[src/rtl/spi_rom_responder.sv]
// spi_rom_responder: SPI/QSPI flash-ROM stand-in answering 03h (single) and 6Bh (quad output) reads
// from an external one-cycle-latency byte memory, one SPI bit slot per clk cycle.
module spi_rom_responder #(
  parameter int MEM_ADDR_W = 24,
  parameter int QUAD_DUMMY = 8
) (
  input  logic                  clk,
  input  logic                  reset_n,
  input  logic                  spi_cs,
  input  logic                  spi_in0,
  output logic [3:0]            spi_out,
  output logic [3:0]            spi_oe,
  output logic                  mem_rd,
  output logic [MEM_ADDR_W-1:0] mem_addr,
  input  logic [7:0]            mem_data
);
  typedef enum logic [2:0] {IDLE, CMD, ADDR, DUMMY, DATA, IGNORE} state_t;
  state_t state, state_nxt;
  logic prev_cs, quad, start, cmd_last, addr_last, dummy_last, fetch;
  logic [7:0] cnt, cmd, cmd_in, sh;
  logic [2:0] b;
  logic [23:0] ash, addr_q, fetch_addr;
  always_comb begin
    start = spi_cs && !prev_cs;
    cmd_in = {cmd[6:0], spi_in0};
    cmd_last = state == CMD && cnt == 8'd7;
    addr_last = state == ADDR && cnt == 8'd23;
    dummy_last = state == DUMMY && cnt == 8'(QUAD_DUMMY - 1);
    fetch = (addr_last && (!quad || QUAD_DUMMY == 0)) || dummy_last ||
            (state == DATA && (quad ? b[0] : b == 3'd7));
    // first fetch uses the freshly shifted address; later ones walk forward from the last fetch
    fetch_addr = state == DATA ? addr_q + 24'd1 : state == ADDR ? {ash[22:0], spi_in0} : ash;
    mem_rd = fetch;
    mem_addr = fetch ? fetch_addr[MEM_ADDR_W-1:0] : addr_q[MEM_ADDR_W-1:0];
    spi_oe = (state == DATA && spi_cs) ? (quad ? 4'hF : 4'b0010) : 4'h0;
    spi_out = state != DATA ? 4'h0 :
              quad ? (b[0] ? sh[7:4] : mem_data[7:4]) :
              {2'b00, b == 3'd0 ? mem_data[7] : sh[7], 1'b0};
    state_nxt = state;
    if (!spi_cs) state_nxt = IDLE;
    else if (state == IDLE && start) state_nxt = CMD;
    else if (cmd_last) state_nxt = (cmd_in == 8'h03 || cmd_in == 8'h6B) ? ADDR : IGNORE;
    else if (addr_last) state_nxt = (quad && QUAD_DUMMY > 0) ? DUMMY : DATA;
    else if (dummy_last) state_nxt = DATA;
  end
  always_ff @(posedge clk or negedge reset_n) begin
    if (!reset_n) begin
      state <= IDLE;
      prev_cs <= 1'b1;
      quad <= 1'b0;
      cnt <= 8'd0;
      cmd <= 8'd0;
      ash <= 24'd0;
      addr_q <= 24'd0;
      b <= 3'd0;
      sh <= 8'd0;
    end else begin
      state <= state_nxt;
      prev_cs <= spi_cs;
      cnt <= (state_nxt != state) ? (state == IDLE ? 8'd1 : 8'd0) : cnt + 8'd1;
      if (state == IDLE || state == CMD) cmd <= cmd_in;
      if (cmd_last) quad <= cmd_in == 8'h6B;
      if (state == ADDR) ash <= {ash[22:0], spi_in0};
      if (fetch) addr_q <= fetch_addr;
      b <= state == DATA ? b + 3'd1 : 3'd0;
      if (state == DATA)
        sh <= quad ? (b[0] ? sh : {mem_data[3:0], 4'h0}) :
              (b == 3'd0 ? {mem_data[6:0], 1'b0} : sh << 1);
    end
  end
endmodule

[config.mk]
export PLATFORM = ihp-sg13g2
export DESIGN_NAME = spi_rom_responder
export DESIGN_NICKNAME = d
export VERILOG_FILES = /design/src/rtl/spi_rom_responder.sv
export SDC_FILE = /design/constraint.sdc
export NUM_CORES = 1
export LEC_CHECK = 0
export ABC_AREA = 1
export BUFFER_PORTS_ARGS = -buffer_cell sg13g2_buf_2
export CORE_ASPECT_RATIO = 1.4
export CORE_MARGIN = 20
export CORE_UTILIZATION = 60
export CTS_BUF_LIST = sg13g2_buf_2 sg13g2_buf_4 sg13g2_buf_8
export CTS_CLUSTER_SIZE = 7
export DETAILED_ROUTE_END_ITERATION = 10
export PLACE_DENSITY = 0.95
export SLEW_MARGIN = 20
export SYNTH_ARGS = -nofsm -noshare
export SYNTH_HDL_FRONTEND = slang
export SYNTH_SLANG_ARGS = --single-unit
export TNS_END_PERCENT = 20
[constraint.sdc]
create_clock -name clk -period 1.71 [get_ports clk]
set_input_delay 0.171 -clock clk [delete_from_list [all_inputs] [get_ports clk]]
set_output_delay 0.171 -clock clk [all_outputs]
set_load 0.02 [all_outputs]
==> summary.md, run 1 <==
| Metric | Value |
|---|---|
| Worst clock skew | `7.30 ps` |
| Status | `finished, violations left` |
| Synth Cell Area | `7130 sq um` |
| RSZ-0062 raised after global routing | `yes` |
| Tapcells | `0` |
| Crit-path max cell delay | `200 ps` |
| Critical Path Source | `addr_q[1]` |
| Via Count | `3882` |
| Util after Layout | `0.755` |
| Synth unique cells | `24` |
| DRT antenna net count | `0` |
| Fmax | `474 MHz` |
| Io pins | `45` |
| CP most frequent cell | `nor3_2` |
| Worst Max-Slew Pin Slew | `300 ps` |
| Clock-pin transition on the worst setup and hold timing paths | `40 ps` |
| Area post-placement | `7760 sq um` |
| Overall Global Routing Usage | `0.0935` |
| Worst EP arrival | `1940 ps` |
| Die Width | `132 um` |
| Starting Density | `0.624` |
| Final GP Congestion | `0.492` |
| Worst EP required | `1540 ps` |
| TritonCTS clock tree | `built` |
| DR vias/cell | `6.67` |
| Mapped Cells | `467` |
| Residual DRC | `0` |
| Critical-path top delay cell | `dfrbpq_2` |
| Register-to-register setup slack | `0 ps` |
| Commonest non-fill, non-tap cell in the layout | `dfrbpq_1` |
| CTS max path bufs | `2` |
| Crit path to | `mem_addr[23]` |
| Nets | `594` |
| Rows | `33` |
| Setup ws final | `-399 ps` |
| Non-Filler Instances | `582` |
| Fin Hold WS | `23.9 ps` |
| Leading cell types in the layout, fill and taps excluded | `dfrbpq_1, inv_1, buf_1, nand2_1, buf_2` |
| First-pass GRT wire length | `23400 um` |
| Die Span Y | `169 um` |
| Pre-antenna DRT Iters | `4` |
| Post-route minimum period | `2110 ps` |
| Critical path class | `flip-flop to output pin` |
| VDD IR max | `0.00359 V` |
| Net Count, Synth | `479` |
| Final wirelength | `15600 um` |
| Crit. End Element | `output pin` |
| Worst setup SP type | `flip-flop` |
| Setup violators final | `24` |
| Core area | `11400 sq um` |
| Fraction of layout cells with a size suffix above 1 | `0.227` |
| Total CTS buffers | `17` |
| End of the worst register-to-register path | `addr_q[21]` |
| Number of synthesized register bits | `78` |
| Inst Count DP | `539` |
| Max-fanout violation count | `1` |
| Final Cell Area | `8630 sq um` |
| CP cell instances | `nand2_2 -> nor3_2 -> nand4_1 -> nor3_2 -> nand4_1 -> buf_1 -> nor3_2 -> nand3_1 -> nand2_1 -> a21oi_2 -> nor2_2 -> buf_8` |
| Worst r2r src | `addr_q[1]` |
| I/O Buffers | `44` |
| Pre-CTS WS | `-134 ps` |
| Area of the die | `22300 sq um` |
| Vias in the first global route | `3552` |
| P_leak | `252 nW` |
| Area occupied by multi-input gates | `2930 sq um` |
| Filler cells | `406` |
| Htree depth | `4` |
| Pins Over Slew Limit | `0` |
| Drt wl/cell | `26.7 um` |
| Initial antenna violation count | `0` |
| Clock latency at the later pin of the worst-skew pair | `340 ps` |
| DRT iter0 DRCs | `282` |
| Ys Warns | `1` |
| Hold Vio Cnt, Final | `0` |
| Ant. Diodes | `0` |
| Synthesis-to-finish area growth | `21.1%` |
| Worst R2R Path Depth | `13` |
| Syn Area/Cell | `15.3 sq um` |
| HP Class | `input pin to flip-flop` |
| Flip-flop and latch area | `3830 sq um` |
| Crit-path max FO | `3` |
| # clock sinks | `78` |
| Remaining Overflow, GRT | `0` |
| Final worst-path cycle share | `1.23` |
| Failing checks | `fanout limit, setup timing` |
| DPL Wire Length | `10200 um` |
| # Max-Cap Violations | `0` |
| Share of the yosys chip area belonging to registers | `0.536` |
| CTS root buf | `buf_4` |
| Largest net degree at the start of global routing | `17` |
| P per Cell Area | `496 nW/um^2` |
| Slew headroom | `0.880` |
flip-flops by register name, indices dropped and copies added, names as in the netlist:
register	count
addr_q	24
ash	24
b	3
cmd	7
cnt	8
prev_cs	1
quad	1
sh	7
state	3
critical path, delay by kind of cell, from the launching register on:
family / cells / cell delay (ps)
DFF: 1 / 200
AOI/OAI and AO/OA: 1 / 80
buffers and inverters: 2 / 220
and+or+nand+nor: 9 / 1100
power by group:
| part | internal [mW] | switching, mW | total [mW] |
|---|---|---|---|
| logic | 0.122 | 0.192 | 0.314 |
| registers | 2.70 | 0.0855 | 2.79 |
| clock network | 0.708 | 0.469 | 1.18 |
metrics by stage:
step           setup TNS [ps]  total power [mW]
2_1_floorplan               0              2.97
3_3_place_gp                0              3.06
3_5_place_dp             -483              3.08
4_1_cts                 -5660              4.26
5_1_grt                 -9910              4.41
6_report                -6030              4.28
cells by family after synthesis:
| logic type | share of synthesized area |
|---|---|
| AND/OR/NAND/NOR | 0.198 |
| AO/OA/AOI/OAI | 0.135 |
| buffers and inverters | 0.0758 |
| flip-flops | 0.536 |
| multiplexers | 0.0433 |
| XOR/XNOR | 0.0122 |
repair_timing:
| action | CTS | global route |
|---|---|---|
| pin swaps | 12 | 17 |
| setup endpoints to repair | 27 | 45 |
| hold buffers | 0 | 0 |
| cloned | 0 | 0 |
| resized for setup | 36 | 28 |
| setup buffers | 20 | 11 |
final cells by class:
class | instances | share of cell area
Sequential cell | 78 | 0.444
Multi-Input combinational cell | 298 | 0.339
Timing Repair Buffer | 114 | 0.122
Inverter | 73 | 0.0479
Clock buffer | 17 | 0.0454
Clock inverter | 2 | 0.00126
routing by layer:
| layer | part of all wire | vias up | wire, um | track usage |
|---|---|---|---|---|
| Metal5 | 0.00019 | - | 3 | 0 |
| Metal2 | 0.54 | 1764 | 8350 | 0.287 |
| Metal3 | 0.33 | 298 | 5100 | 0.108 |
| Metal1 | - | 1816 | - | - |
| Metal4 | 0.14 | 4 | 2120 | 0.00380 |
worst min path at each step:
| stage | endpoint | start | slack [ps] | depth (start not counted) |
|---|---|---|---|---|
| floorplan | prev_cs | spi_cs | 250 | 1 |
| global placement | cmd[5] | cmd[4] | 280 | 2 |
| detailed placement | ash[23] | ash[23] | 290 | 2 |
| CTS | sh[1] | mem_data[0] | 10 | 3 |
| global route | sh[1] | mem_data[0] | 10 | 3 |
| finish | sh[1] | mem_data[0] | 20 | 3 |
cell usage after synthesis (all sizes together):
cell | count | area, sq um
dfrbpq | 78 | 3820
inv | 73 | 405
nand2 | 68 | 504
a21oi | 51 | 463
nor2 | 47 | 356
o21ai | 44 | 399
nor3 | 21 | 212
buf | 18 | 136
mux2 | 17 | 308
nand3 | 17 | 154
a22oi | 7 | 75.9
nand4 | 7 | 76.2
xnor2 | 6 | 87.1
nand2b | 5 | 45.4
nor2b | 3 | 27.2
a21o | 2 | 25.4
nand3b | 2 | 25.4
and2 | 1 | 9.07
(Power assumes the default switching activity.)
==> run 2, diff against run 1 <==
CORE_UTILIZATION = 54   (was 60)
PLACE_DENSITY = 0.91   (was 0.95)
clock period = 1.7 ns   (was 1.71 ns; I/O delays follow)
==> summary.md, run 2 (same netlist as run 1, synthesis figures left out) <==
| Metric | Value |
|---|---|
| Hold path depth | `3` |
| Flip-flop and latch area | `3840 sq um` |
| Worst r2r src | `addr_q[11]` |
| Io pins | `45` |
| Slew headroom | `0.893` |
| Worst EP arrival | `2150 ps` |
| DPL Wire Length | `10100 um` |
| Initial antenna violation count | `0` |
| Tapcells | `0` |
| Remaining Overflow, GRT | `0` |
| Setup ws final | `-617 ps` |
| RSZ-0062 raised after global routing | `yes` |
| Status | `finished, violations left` |
| First-pass GRT wire length | `23800 um` |
| Failing checks | `fanout limit, setup timing` |
| Final setup TNS | `-10400 ps` |
| Commonest non-fill, non-tap cell in the layout | `buf_1` |
| DRT iter0 DRCs | `361` |
| Total power | `4.32 mW` |
| Gate power share | `0.076` |
| Synthesis-to-finish area growth | `25.2%` |
| Post-route minimum period | `2320 ps` |
| Crit-path max FO | `5` |
| Critical-path top delay cell | `nand4_1` |
| Largest net degree at the start of global routing | `17` |
| # Max-Cap Violations | `0` |
| Routed wl Metal4 | `2190 um` |
| Final GP Congestion | `0.515` |
| Drt wl/cell | `28.9 um` |
| P per Cell Area | `484 nW/um^2` |
| CP cell instances | `inv_1 -> nor3_1 -> inv_1 -> nor2_1 -> nand4_1 -> buf_2 -> nor2_2 -> nand2b_1 -> nand2_1 -> nand2_1 -> a21oi_1 -> a21oi_2 -> buf_8` |
| Pre-antenna DRT Iters | `5` |
| Fraction of layout cells with a size suffix above 1 | `0.235` |
| Die Width | `137 um` |
| Top Registers | `addr_q x24, ash x24, cnt x8` |
| Final wirelength | `17500 um` |
| Util after Layout | `0.696` |
| # clock sinks | `78` |
| Starting Density | `0.556` |
| Nets | `617` |
| Wl on Metal2 | `9410 um` |
| Rows | `35` |
| Vias in the first global route | `3572` |
| Setup violators final | `36` |
| I/O Buffers | `44` |
| Via Count | `4164` |
| Top delay family on crit path | `simple AND/OR/NAND/NOR gates` |
| Register-to-register setup slack | `-210 ps` |
| HP Class | `input pin to flip-flop` |
| Filler cells | `528` |
| Ant. Diodes | `0` |
| VDD IR max | `0.00369 V` |
| Pins Over Slew Limit | `0` |
| Hold Crit Start | `mem_data[0]` |
| Clock-pin transition on the worst setup and hold timing paths | `30 ps` |
| Leading cell types in the layout, fill and taps excluded | `buf_1, dfrbpq_1, inv_1, nand2_1, buf_2` |
| Max-fanout violation count | `1` |
| Clock latency at the later pin of the worst-skew pair | `340 ps` |
| Area occupied by multi-input gates | `2940 sq um` |
| P_leak | `318 nW` |
| Seq pwr share | `0.648` |
| Overall Global Routing Usage | `0.0879` |
| TritonCTS clock tree | `built` |
| Internal power | `3.56 mW` |
| CTS root buf | `buf_4` |
| DRT antenna net count | `0` |
| Area of the die | `24100 sq um` |
| Critical path class | `flip-flop to output pin` |
| Clock power share | `0.276` |
| Die Span Y | `176 um` |
| CP bufs+invs | `4` |
| Crit-path max cell delay | `260 ps` |
| CTS Hold Bufs | `0` |
| Core area | `12800 sq um` |
| Sw Pwr | `763 uW` |
| CTS max path bufs | `2` |
| Residual DRC | `0` |
| Worst setup SP type | `flip-flop` |
| Worst clock skew | `6.76 ps` |
| Total CTS buffers | `17` |
| Crit. End Element | `output pin` |
| Metal3 WL | `5840 um` |
| WHS Endpoint | `sh[1]` |
| Fin Hold WS | `42.3 ps` |
| DR vias/cell | `6.88` |
| Htree depth | `4` |
| Worst EP required | `1530 ps` |
| Worst R2R Path Depth | `13` |
| Hold Vio Cnt, Final | `0` |
| End of the worst register-to-register path | `addr_q[18]` |
| Fmax | `432 MHz` |
| Final worst-path cycle share | `1.36` |
| Worst Max-Slew Pin Slew | `269 ps` |
| Critical Path Source | `addr_q[11]` |
| Switching Fraction | `0.177` |
## run 2: cell types whose count changed in the layout (fill, tap and decap cells not counted), sizes merged
cell  before  now
buf      131  154
## run 2: how the worst max path moves through the flow
| stage | end | cells past startpoint |
|---|---|---|
| global route | mem_addr[20] | 12 |
| floorplan | addr_q[23] | 10 |
| finish | mem_addr[18] | 13 |
| CTS | mem_addr[18] | 12 |
| detailed placement | mem_addr[23] | 11 |
| global placement | mem_addr[21] | 12 |
## run 2: metal layers
| layer | global-route usage | up-vias | part of all wire |
|---|---|---|---|
| Metal5 | 0 | - | 0.0019 |
| Metal4 | 0.00587 | 4 | 0.13 |
| Metal3 | 0.0991 | 332 | 0.33 |
| Metal2 | 0.272 | 1963 | 0.54 |
| Metal1 | - | 1865 | - |
## run 2: repair_timing
action,4_1_cts,5_1_grt
pin swaps,15,25
setup buffers,29,22
cloned,0,0
gates resized for setup,30,50
hold endpoints to repair,0,0
endpoints found under the setup margin,26,41
## run 2: cell type report
| cell class | count | share of cell area |
|---|---|---|
| flip-flops and latches | 78 | 0.430 |
| multi-input cells | 298 | 0.329 |
| repair buffers | 137 | 0.149 |
| inverters | 73 | 0.0476 |
| clock buffers | 17 | 0.0439 |
| clock inverters | 2 | 0.00122 |
## run 2: tightest hold or removal path: cells and delay by family
kind	cells	cell delay, ps
and+or+nand+nor	1	50
buffers and inverters	1	60
AOI/OAI and AO/OA	1	50
## run 2: power by group through the flow
stage | logic (mW) | registers [mW] | clock network (mW)
3_3_place_gp | 0.271 | 2.81 | 0
6_report | 0.327 | 2.80 | 1.19
5_1_grt | 0.368 | 2.81 | 1.27
2_1_floorplan | 0.197 | 2.79 | 0
4_1_cts | 0.298 | 2.80 | 1.18
3_5_place_dp | 0.282 | 2.82 | 0
## run 2: stage by stage
| step | setup WS [ps] | instances | cell area [sq um] |
|---|---|---|---|
| global placement | 96.3 | 548 | 7820 |
| global route | -751 | 605 | 8930 |
| floorplan | 202 | 467 | 7130 |
| CTS | -401 | 596 | 8570 |
| detailed placement | -23.8 | 548 | 7820 |
| finish | -617 | 605 | 8930 |
==> run 3, diff against run 2 <==
ABC_AREA = not set   (was 1)
CORE_UTILIZATION = 55   (was 54)
==> summary.md, run 3 <==
| Metric | Value |
|---|---|
| Mapped Cells | `443` |
| Io pins | `45` |
| Number of synthesized register bits | `78` |
| Post-synth top area cell | `dfrbpq_1` |
| Pre-CTS WS | `88.5 ps` |
| Register-to-register setup slack | `170 ps` |
| Hold Crit Start | `spi_in0` |
| Die Width | `141 um` |
| Critical path class | `flip-flop to output pin` |
| Nets | `582` |
| Util after Layout | `0.659` |
| Area of the die | `25500 sq um` |
| Worst EP arrival | `1730 ps` |
| Setup violators final | `18` |
| End of the worst register-to-register path | `addr_q[13]` |
| Htree depth | `4` |
| Share of the yosys chip area belonging to registers | `0.488` |
| Final worst-path cycle share | `1.12` |
| P per Cell Area | `458 nW/um^2` |
| Hold Vio Cnt, Final | `0` |
| Count leader, synth | `dfrbpq_1` |
| Worst r2r src | `addr_q[6]` |
| Drt wl/cell | `27.4 um` |
| Final setup TNS | `-2440 ps` |
| Residual DRC | `0` |
| Status | `finished, violations left` |
| Grt Metal2 use | `0.239` |
| Synth Cell Area | `7830 sq um` |
| Filler cells | `613` |
| First-pass GRT wire length | `23900 um` |
| Final wirelength | `15600 um` |
| Tapcells | `0` |
| Metal4 Resource Use GR | `0.00180` |
| Ant. Diodes | `0` |
| Clock latency at the later pin of the worst-skew pair | `340 ps` |
| Fmax | `527 MHz` |
| Area post-placement | `8080 sq um` |
| Overall Global Routing Usage | `0.0832` |
| Clock-pin transition on the worst setup and hold timing paths | `40 ps` |
| Internal power | `3.45 mW` |
| RSZ-0062 raised after global routing | `yes` |
| Crit-path max FO | `5` |
| Sw Pwr | `669 uW` |
| Synthesis-to-finish area growth | `14.9%` |
| Core area | `13700 sq um` |
| Rows | `36` |
| Via Count | `3836` |
| Worst setup SP type | `flip-flop` |
| Final GP Congestion | `0.522` |
| CTS root buf | `buf_4` |
| Syn Area/Cell | `17.7 sq um` |
| Switching Fraction | `0.162` |
| Starting Density | `0.574` |
| Area contributors post-synth | `dfrbpq_1, mux2_1, o21ai_1` |
| WHS Endpoint | `cmd[0]` |
| Clock power share | `0.286` |
| DRT antenna net count | `0` |
| Net Count, Synth | `455` |
| DRT iter0 DRCs | `296` |
| VDD IR max | `0.00582 V` |
| Largest net degree at the start of global routing | `17` |
| # Max-Cap Violations | `0` |
| Hold path depth | `2` |
| Primary FF master, synth | `dfrbpq_1` |
| CTS max path bufs | `2` |
| Vias in the first global route | `3591` |
| Total CTS buffers | `17` |
| Die Span Y | `181 um` |
| Metal3 Usage GRT | `0.108` |
| # clock sinks | `78` |
| P_leak | `363 nW` |
| Area share of the largest cell type after synthesis | `0.488` |
| Worst R2R Path Depth | `9` |
| Failing checks | `fanout limit, setup timing` |
| Worst Max-Slew Pin Slew | `304 ps` |
| Crit. End Element | `output pin` |
| Seq pwr share | `0.652` |
| Max-fanout violation count | `1` |
| Initial antenna violation count | `0` |
| HP Class | `input pin to flip-flop` |
| TritonCTS clock tree | `built` |
| Worst clock skew | `6.23 ps` |
| Commonest non-fill, non-tap cell in the layout | `buf_1` |
| Post-route minimum period | `1900 ps` |
| I/O Buffers | `44` |
| Final Cell Area | `9000 sq um` |
| Post-synth top cells | `dfrbpq_1, o21ai_1, mux2_1` |
| GR peak layer | `Metal2` |
| Synth unique cells | `37` |
| Gate power share | `0.062` |
| DPL Wire Length | `10800 um` |
| Worst EP required | `1530 ps` |
| Ys Warns | `1` |
| DR vias/cell | `6.73` |
| Pre-antenna DRT Iters | `5` |
| Pins Over Slew Limit | `0` |
| Remaining Overflow, GRT | `0` |
| Fraction of layout cells with a size suffix above 1 | `0.258` |
| Setup ws final | `-198 ps` |
| Top Registers | `addr_q x24, ash x24, cnt x8` |
| Leading cell types in the layout, fill and taps excluded | `buf_1, dfrbpq_1, buf_2, o21ai_1, mux2_1` |
| Slew headroom | `0.879` |
[run 3: changes by cell type after synthesis, moves of 10 or more]
| cell | change |
|---|---|
| nor2_1 | -19 |
| nand2b_1 | +12 |
| buf_8 | +12 |
| mux2_1 | +16 |
| a21oi_1 | -27 |
| nor3_1 | -12 |
| nand2_1 | -38 |
| inv_1 | -51 |
| o21ai_1 | +10 |
[run 3: worst max path at each step]
| stage | startpoint | to | slack (ps) | depth (start not counted) |
|---|---|---|---|---|
| after floorplan | cnt[0] | addr_q[4] | 330 | 10 |
| after detailed placement | addr_q[8] | mem_addr[17] | 90 | 8 |
| after global routing | addr_q[5] | mem_addr[17] | -320 | 8 |
| after CTS | addr_q[7] | mem_addr[15] | -100 | 8 |
| after global placement | addr_q[8] | mem_addr[17] | 130 | 8 |
| final | addr_q[6] | mem_addr[13] | -200 | 8 |
[run 3: cells by family after synthesis]
kind of cell | share of synthesized area
AO/OA/AOI/OAI | 0.141
XOR/XNOR | 0.0167
AND/OR/NAND/NOR | 0.188
flip-flops | 0.488
buffers and inverters | 0.0906
multiplexers | 0.0764
[run 3: power groups by stage]
stage	Sequential [mW]	Clock (mW)	Combinational [mW]
3_5_place_dp	2.71	0	0.232
2_1_floorplan	2.69	0	0.188
4_1_cts	2.69	1.19	0.248
6_report	2.69	1.18	0.254
3_3_place_gp	2.70	0	0.224
5_1_grt	2.70	1.26	0.279
[run 3: what timing repair did]
item	CTS	global route
pin swaps	31	22
endpoints found under the hold margin	0	1
gates resized for setup	49	11
setup buffers	30	10
endpoints found under the setup margin	28	28
hold buffers	0	1
[run 3: cell type report]
class,instances,area (sq um),area share
Inverter,20,109,0.0121
Clock inverter,2,10.9,0.00121
Clock buffer,17,392,0.0435
Multi-Input combinational cell,310,3390,0.376
Timing Repair Buffer,143,1250,0.139
Sequential cell,78,3850,0.428
[run 3: critical path, cell delays in order, from the launching register on]
cell,delay (ps)
dfrbpq_2,200
nand4_1,190
nor4_2,210
nor2b_2,220
buf_2,130
nand2_2,70
o21ai_1,110
a22oi_1,130
buf_2,130
[run 3: stage by stage]
step / power, mW / cells / hold WS, ps
2_1_floorplan: 2.87 / 443 / 266
3_3_place_gp: 2.93 / 508 / 281
3_5_place_dp: 2.94 / 510 / 287
4_1_cts: 4.12 / 559 / 8.06
5_1_grt: 4.23 / 570 / 33.2
6_report: 4.12 / 570 / 63.4
[run 3: metal layers]
metal / up-vias / wire (um)
Metal1: 1856 / -
Metal2: 1759 / 8620
Metal3: 215 / 5750
Metal4: 6 / 1210
Metal5: - / 52
